===== src/rtl/core_pkg.sv =====
// Shared RV32I core definitions: opcodes, writeback select codes, control bundle
// and the register-source usage predicates used by hazard logic.
package core_pkg;

  localparam logic [6:0] OP_R      = 7'b0110011;
  localparam logic [6:0] OP_I      = 7'b0010011;
  localparam logic [6:0] OP_LOAD   = 7'b0000011;
  localparam logic [6:0] OP_STORE  = 7'b0100011;
  localparam logic [6:0] OP_BRANCH = 7'b1100011;
  localparam logic [6:0] OP_JAL    = 7'b1101111;
  localparam logic [6:0] OP_JALR   = 7'b1100111;

  localparam logic [1:0] RD_SEL_ALU = 2'b00;
  localparam logic [1:0] RD_SEL_MEM = 2'b01;
  localparam logic [1:0] RD_SEL_PC4 = 2'b10;

  typedef struct packed {
    logic       register_write_en;
    logic       alu_a;
    logic       alu_b;
    logic       data_write_en;
    logic [3:0] alu_op;
    logic [4:0] branch_op;
    logic [2:0] dm_control;
    logic [1:0] rd_data_sel;
  } ctrl_t;

  function automatic logic uses_rs1(input logic [6:0] opcode);
    case (opcode)
      OP_R, OP_I, OP_LOAD, OP_STORE, OP_BRANCH, OP_JALR: uses_rs1 = 1'b1;
      default:                                           uses_rs1 = 1'b0;
    endcase
  endfunction

  function automatic logic uses_rs2(input logic [6:0] opcode);
    case (opcode)
      OP_R, OP_STORE, OP_BRANCH: uses_rs2 = 1'b1;
      default:                   uses_rs2 = 1'b0;
    endcase
  endfunction

endpackage


===== src/rtl/id_ex_stage_hazard_detect.sv =====
// Combinational load-use check: the load in EX produces its value too late
// for an ID instruction that reads the same register.
module hazard_detect
  import core_pkg::*;
(
  input  logic       ex_valid,
  input  logic       ex_register_write_en,
  input  logic [1:0] ex_rd_data_sel,
  input  logic [4:0] ex_rd,
  input  logic [6:0] id_opcode,
  input  logic [4:0] id_rs1,
  input  logic [4:0] id_rs2,
  output logic       load_use
);

  logic ex_is_load;
  logic rs1_dep;
  logic rs2_dep;

  // x0 is hardwired to zero, so a load targeting it never creates a dependency.
  assign ex_is_load = ex_valid & ex_register_write_en &
                      (ex_rd_data_sel == RD_SEL_MEM) & (ex_rd != 5'd0);
  assign rs1_dep    = uses_rs1(id_opcode) & (id_rs1 == ex_rd);
  assign rs2_dep    = uses_rs2(id_opcode) & (id_rs2 == ex_rd);
  assign load_use   = ex_is_load & (rs1_dep | rs2_dep);

endmodule


===== src/rtl/id_ex_stage.sv =====
// ID/EX pipeline register with load-use bubble insertion, branch flush and a
// saturating bubble counter.
module id_ex_stage
  import core_pkg::*;
#(
  parameter int XLEN    = 32,
  parameter int COUNT_W = 16
) (
  input  logic               clk,
  input  logic               rst,
  input  logic [6:0]         id_opcode,
  input  logic               id_register_write_en,
  input  logic               id_alu_a,
  input  logic               id_alu_b,
  input  logic               id_data_write_en,
  input  logic [3:0]         id_alu_op,
  input  logic [4:0]         id_branch_op,
  input  logic [2:0]         id_dm_control,
  input  logic [1:0]         id_rd_data_sel,
  input  logic [XLEN-1:0]    id_pc,
  input  logic [XLEN-1:0]    id_rs1_data,
  input  logic [XLEN-1:0]    id_rs2_data,
  input  logic [XLEN-1:0]    id_imm,
  input  logic [4:0]         id_rs1,
  input  logic [4:0]         id_rs2,
  input  logic [4:0]         id_rd,
  input  logic               hold_in,
  input  logic               branch_taken,
  output logic               ex_valid,
  output logic               ex_register_write_en,
  output logic               ex_alu_a,
  output logic               ex_alu_b,
  output logic               ex_data_write_en,
  output logic [3:0]         ex_alu_op,
  output logic [4:0]         ex_branch_op,
  output logic [2:0]         ex_dm_control,
  output logic [1:0]         ex_rd_data_sel,
  output logic [XLEN-1:0]    ex_pc,
  output logic [XLEN-1:0]    ex_rs1_data,
  output logic [XLEN-1:0]    ex_rs2_data,
  output logic [XLEN-1:0]    ex_imm,
  output logic [4:0]         ex_rs1,
  output logic [4:0]         ex_rs2,
  output logic [4:0]         ex_rd,
  output logic               stall_if_id,
  output logic               flush_if_id,
  output logic [COUNT_W-1:0] bubble_count
);

  ctrl_t               id_ctrl;
  ctrl_t               ctrl_reg;
  logic                valid_reg;
  logic [XLEN-1:0]     pc_reg, rs1_data_reg, rs2_data_reg, imm_reg;
  logic [4:0]          rs1_reg, rs2_reg, rd_reg;
  logic [COUNT_W-1:0]  bubble_count_reg;
  logic                load_use;

  assign id_ctrl = '{register_write_en: id_register_write_en,
                     alu_a:             id_alu_a,
                     alu_b:             id_alu_b,
                     data_write_en:     id_data_write_en,
                     alu_op:            id_alu_op,
                     branch_op:         id_branch_op,
                     dm_control:        id_dm_control,
                     rd_data_sel:       id_rd_data_sel};

  hazard_detect u_hazard_detect (
    .ex_valid             (valid_reg),
    .ex_register_write_en (ctrl_reg.register_write_en),
    .ex_rd_data_sel       (ctrl_reg.rd_data_sel),
    .ex_rd                (rd_reg),
    .id_opcode            (id_opcode),
    .id_rs1               (id_rs1),
    .id_rs2               (id_rs2),
    .load_use             (load_use)
  );

  // A taken branch squashes IF/ID, so a pending load-use stall becomes moot.
  assign stall_if_id = hold_in | (load_use & ~branch_taken);
  assign flush_if_id = branch_taken & ~hold_in;

  always_ff @(posedge clk or posedge rst) begin
    if (rst) begin
      valid_reg        <= 1'b0;
      ctrl_reg         <= '0;
      pc_reg           <= '0;
      rs1_data_reg     <= '0;
      rs2_data_reg     <= '0;
      imm_reg          <= '0;
      rs1_reg          <= '0;
      rs2_reg          <= '0;
      rd_reg           <= '0;
      bubble_count_reg <= '0;
    end else if (!hold_in) begin
      if (branch_taken || load_use) begin
        valid_reg    <= 1'b0;
        ctrl_reg     <= '0;
        pc_reg       <= '0;
        rs1_data_reg <= '0;
        rs2_data_reg <= '0;
        imm_reg      <= '0;
        rs1_reg      <= '0;
        rs2_reg      <= '0;
        rd_reg       <= '0;
        if (bubble_count_reg != '1)
          bubble_count_reg <= bubble_count_reg + COUNT_W'(1);
      end else begin
        valid_reg    <= 1'b1;
        ctrl_reg     <= id_ctrl;
        pc_reg       <= id_pc;
        rs1_data_reg <= id_rs1_data;
        rs2_data_reg <= id_rs2_data;
        imm_reg      <= id_imm;
        rs1_reg      <= id_rs1;
        rs2_reg      <= id_rs2;
        rd_reg       <= id_rd;
      end
    end
  end

  assign ex_valid             = valid_reg;
  assign ex_register_write_en = ctrl_reg.register_write_en;
  assign ex_alu_a             = ctrl_reg.alu_a;
  assign ex_alu_b             = ctrl_reg.alu_b;
  assign ex_data_write_en     = ctrl_reg.data_write_en;
  assign ex_alu_op            = ctrl_reg.alu_op;
  assign ex_branch_op         = ctrl_reg.branch_op;
  assign ex_dm_control        = ctrl_reg.dm_control;
  assign ex_rd_data_sel       = ctrl_reg.rd_data_sel;
  assign ex_pc                = pc_reg;
  assign ex_rs1_data          = rs1_data_reg;
  assign ex_rs2_data          = rs2_data_reg;
  assign ex_imm               = imm_reg;
  assign ex_rs1               = rs1_reg;
  assign ex_rs2               = rs2_reg;
  assign ex_rd                = rd_reg;
  assign bubble_count         = bubble_count_reg;

endmodule


===== config.mk =====
export PLATFORM = asap7
export DESIGN_NAME = id_ex_stage
export DESIGN_NICKNAME = d
export VERILOG_FILES = /design/src/rtl/core_pkg.sv /design/src/rtl/id_ex_stage_hazard_detect.sv /design/src/rtl/id_ex_stage.sv
export SDC_FILE = /design/constraint.sdc
export NUM_CORES = 1
export LEC_CHECK = 0
export BUFFER_PORTS_ARGS = -buffer_cell BUFx2_ASAP7_75t_R
export CORE_MARGIN = 0.75
export CORE_UTILIZATION = 45
export CORNER = TC
export CTS_CLUSTER_DIAMETER = 10
export DETAILED_ROUTE_END_ITERATION = 10
export PLACE_DENSITY = 0.75
export SKIP_CTS_REPAIR_TIMING = 1
export SLEW_MARGIN = 20
export SYNTH_ARGS = -nofsm -noshare
export SYNTH_HDL_FRONTEND = slang
export SYNTH_SLANG_ARGS = --single-unit

===== constraint.sdc =====
# times in ps, capacitances in fF
create_clock -name clk -period 740 [get_ports clk]
set_input_delay 148 -clock clk [delete_from_list [all_inputs] [get_ports clk]]
set_output_delay 148 -clock clk [all_outputs]
set_load 0.5 [all_outputs]

# After elaboration in Yosys (flattened, before gate mapping)
# Cells that the tools add are included.
# Widths: inputs -> output; s select.
[totals] register_bits=178 latchBits=0 mem_bits_rw=0 rom_bits=0 in_bits=172 out_inout_bits=180 n_memories=0
[op_classes] add_sub_neg=1 multipliers=0 n_div=0 order_cmp=0 n_eq_ne=10 shifts=0 muxes=11 bitwise_logic=12 reduce_logical=5
[op_table] operator="$mux 32" count=4
[op_table] operator="$mux 18" count=1
[op_table] operator="$add 16x1->16 const B" count=1
[op_table] operator="$ne 16x16->1 const B" count=1
[op_table] operator="$mux 5" count=3
[op_table] operator="$eq 7x6->1 const B" count=2
[op_table] operator="$eq 7x7->1 const B" count=2
[op_table] operator="$eq 5x5->1" count=2
[op_table] operator="$and 1x1->1" count=8
[op_table] operator="$eq 7x2->1 const B" count=1
[op_table] operator="$eq 7x5->1 const B" count=1
[op_table] operator="$reduce_or 6->1" count=1
[op_table] operator="$reduce_bool 5->1" count=1
[op_table] operator="$mux 1" count=3
[op_table] operator="$reduce_and 3->1" count=1
[op_table] operator="$reduce_or 3->1" count=1
[op_table] operator="$eq 2x1->1 const B" count=1
[op_table] operator="$not 1->1" count=2
[op_table] operator="$or 1x1->1" count=2
[op_table] operator="$logic_or 1x1->1" count=1

# Longest topological paths before layout
[logic_depth] ltp_word=8 ltp_mapped=8 ltp_nobuf=6

# By module
# A second synthesis with hierarchy kept.
[hier_totals] cells_unflattened=631 area_unflattened_um2=108.169
[modules_own_cells] module="id_ex_stage" instances=1 cells_per_inst=607 area_per_inst_um2=105.268 seq_area_each_um2=67.476
[modules_own_cells] module="hazard_detect" instances=1 cells_per_inst=24 area_per_inst_um2=2.901 seq_area_each_um2=0.000

# Worst setup path after synthesis
# OpenSTA, ideal clock, no wires.
[synth_timing] path_type="input to output" from="in id_rs1[3]" to="out stall_if_id" t_arrival_ps=294.0 t_required_ps=592.0 slack_ps=298.0 path_stages=5 path_buffers=0 path_cell_list="XNOR2x2 -> OR4x1 -> OA22x2 -> OR4x1 -> NAND2x1"
[synth_between] elab_chain_cells=6
[synth_lines] element="start, declared" line_no="id_ex_stage.sv:24" text="input logic [4:0] id_rs1,"
[synth_lines] element="$eq 5x5->1" line_no="id_ex_stage_hazard_detect.sv:23" text="assign rs1_dep = uses_rs1(id_opcode) & (id_rs1 == ex_rd);"
[synth_lines] element="$and 1x1->1" line_no="id_ex_stage_hazard_detect.sv:23"
[synth_lines] element="$or 1x1->1" line_no="id_ex_stage_hazard_detect.sv:25" text="assign load_use = ex_is_load & (rs1_dep | rs2_dep);"
[synth_lines] element="$and 1x1->1" line_no="id_ex_stage_hazard_detect.sv:25"
[synth_lines] element="$and 1x1->1" line_no="id_ex_stage.sv:79" text="assign stall_if_id = hold_in | (load_use & ~branch_taken);"
[synth_lines] element="$or 1x1->1" line_no="id_ex_stage.sv:79"
[synth_lines] element="end, declared" line_no="id_ex_stage.sv:45" text="output logic stall_if_id,"
# No other way between the ends.

# Final worst setup path
[layout_timing] from="reg rd_reg[4] (netlist: ex_rd[4])" to="out stall_if_id"
[layout_between] elab_chain_cells=6 elab_cells_between_ends=10 classes_between="eq/ne: 2; bitwise: 7; reduce/logical: 1"
[layout_lines] element="start, declared" line_no="id_ex_stage.sv:54" text="logic [4:0] rs1_reg, rs2_reg, rd_reg;"
[layout_lines] element="start signal, assigned" line_no="id_ex_stage.sv:116" text="rd_reg <= id_rd;"
[layout_lines] element="$eq 5x5->1 (on tied branches)" line_no="id_ex_stage_hazard_detect.sv:23, id_ex_stage_hazard_detect.sv:24"
[layout_lines] element="$and 1x1->1 (on tied branches)" line_no="id_ex_stage_hazard_detect.sv:23, id_ex_stage_hazard_detect.sv:24"
[layout_lines] element="$or 1x1->1" line_no="id_ex_stage_hazard_detect.sv:25"
[layout_lines] element="$and 1x1->1 (*)" line_no="id_ex_stage_hazard_detect.sv:25"
[layout_lines] element="$and 1x1->1 (*)" line_no="id_ex_stage.sv:79"
[layout_lines] element="$or 1x1->1 (*)" line_no="id_ex_stage.sv:79"
# Every way passes the cells marked *; elsewhere a longest branch is shown, timed or not.

==> run summary <==
crit share post-route = 68.1%
Yosys top cell by area = DFFASRHQNx1
H-tree Lvls = 4
critical path required time = 592 ps
Pwr per Cell Area = 3980 nW/µm²
Synth area leaders = DFFASRHQNx1, AO22x2, AO22x1
Worst Path Buf+Inv = 1
synth warn = 1
TritonCTS Buffers = 17
Worst path depth = 6
routed wire length = 2.62 mm
Area growth, synth to finish = 36.0%
Hold Path Depth = 2
Post-DP Area = 144 µm²
FF-to-FF path depth = 7
area of the core = 240 µm²
design area = 150 µm²
Avg WL per Cell = 2.05 µm
hold worst-path end = ex_pc[25]$_DFFE_PP0N_
RR Endpoint = ex_imm[30]$_DFFE_PP0N_
leakage power = 92.2 nW
TritonRoute pass-1 iters = 4
Hold/Removal Path Class = register to register
Yosys reg bits = 178
async set-reset flop share out of synthesis = 100%
FMAX = 1.99 GHz
Final setup violation count = 0
crit-path cells = XNOR2x2 -> OR4x1 -> OA22x2 -> OR4x1 -> NAND2x1 -> BUFx2
Clock Latency Late Sink = 86 ps
post-route ant nets = 0
CTS Buffer Depth = 2
Final Max Tran Viols = 0
status = finished, final reports clean
sequential area share after synthesis = 61.1%
number of global-route vias before repair = 7,637
CP endpoint kind = output pin
IO Pins = 352
Slew HR = 21.4%
diode count = 0
placed insts = 1,244
Fillers = 1,185
final routed DRC violation total = 0
share of layout cells above drive strength 1 = 42.7%
global placement routability congestion = 0.551
fin nets = 1,321
clock root buffer = BUFx4
routed vias = 8,270
setup TNS = 0 ps
num rows = 57
die height = 17.2 µm
CP most frequent cell = OR4x1
Tmin final = 504 ps
Most used DFF post-synth = DFFASRHQNx1
initial drt markers = 231
synth unique cells = 26
arrival time worst endpoint = 356 ps
VDD IR max = 1.45 mV
Sink Count = 178
Netlist Area Pre-Place = 110 µm²
CP max FO = 4
Layout Skew = 7.05 ps
Slowest cell on crit path = DFFASRHQNx1
first-pass GRT wire length = 4.05 mm
CP delay by family, top = simple AND/OR/NAND/NOR gates
initial core utilization = 45.9%
global route total overflow = 0
TritonCTS clock tree = built
Startpoint Class = register
final core occ = 62.5%
post-route non-filler standard cell count = 1,276
Final Hold Violating Endpoints = 0
Overall Global Routing Usage = 10.7%
RSZ-0062 raised after global routing = false
Vias/cell = 6.48
area share of the largest cell type after synthesis = 61.1%
commonest non-fill, non-tap cells in the layout = BUFx2, INVx1, DFFASRHQNx1, TIEHIx1, AO22x1
Die Wd = 17.2 µm
class of the most critical setup path = register to output pin
Synth Instances = 635
Reg-to-Reg Start = ex_rd[4]$_DFFE_PP0N_
port bufs = 351
Final Hold Slack = 69.1 ps
CP max stage delay = 78 ps
max cap viols = 0
largest net degree at the start of global routing = 96
die area = 294 µm²
Clock transition at path regs = 19 ps
worst slew pin tran = 252 ps
Mean Syn Cell Area = 0.174 µm²
hpwl dp = 1.92 mm
commonest non-fill, non-tap cell in the layout = BUFx2
Critical Path Start = ex_rd[4]$_DFFE_PP0N_
register-to-register setup slack = 286 ps
hold path start = ex_pc[25]$_DFFE_PP0N_
[final cells by class]
cell class / instances / area [µm²] / area share [%]
flip-flops and latches: 178 / 67.5 / 45.0
inverters: 184 / 8.09 / 5.39
repair buffers: 355 / 26.1 / 17.4
multi-input cells: 235 / 31.3 / 20.9
tie cells: 178 / 7.79 / 5.19
well taps: 114 / 3.32 / 2.22
clock buffers: 19 / 3.51 / 2.34
clock inverters: 13 / 2.48 / 1.65
[through the flow]
step	power [mW]	setup WS [ps]
2_1_floorplan	0.322	106
3_3_place_gp	0.371	226
3_5_place_dp	0.372	226
4_1_cts	0.601	234
5_1_grt	0.617	226
6_report	0.598	236
[worst max-delay path by stage]
stage          slack (ps)                           to
6_report              236                  stall_if_id
4_1_cts               234                  stall_if_id
5_1_grt               226                  stall_if_id
2_1_floorplan         106  bubble_count[0]$_DFFE_PP0P_
3_3_place_gp          226       ex_imm[19]$_DFFE_PP0N_
3_5_place_dp          226       ex_imm[30]$_DFFE_PP0N_
[power breakdown]
part	switching [mW]	total [mW]	leakage, nW	internal, mW
logic	0.0578	0.122	56.6	0.0639
registers	0.0117	0.246	28.6	0.234
clock network	0.121	0.230	7.02	0.109
total	0.190	0.598	92.2	0.407
[tightest hold or removal path, stage by stage, from the launching register on]
cell         delay, ps
DFFASRHQNx1         53
INVx1               10
AO22x2              21
[synth_stat cells, types with 4 or more instances]
library cell	n
BUFx6f	8
XNOR2x1	4
AO22x1	81
BUFx2	27
INVx1	184
AO22x2	80
OR5x1	4
XNOR2x2	19
DFFASRHQNx1	178
OR3x1	13
OR4x1	12
OR2x2	4
[cells by family after synthesis]
group / share of synthesized area [%]
buffers and inverters: 10.5
AO/OA/AOI/OAI: 21.1
AND/OR/NAND/NOR: 3.88
XOR/XNOR: 3.40
flip-flops: 61.1
other: 0.0396
[layer usage]
layer	track usage, %	vias to the layer above	routed length [µm]
M1	-	2923	-
M2	23.1	4431	895
M3	19.1	730	1150
M4	6.69	186	418
M5	4.45	0	157
M6	0	0	0
M7	0	-	0
No activity file was read; power rests on OpenSTA's default activity.
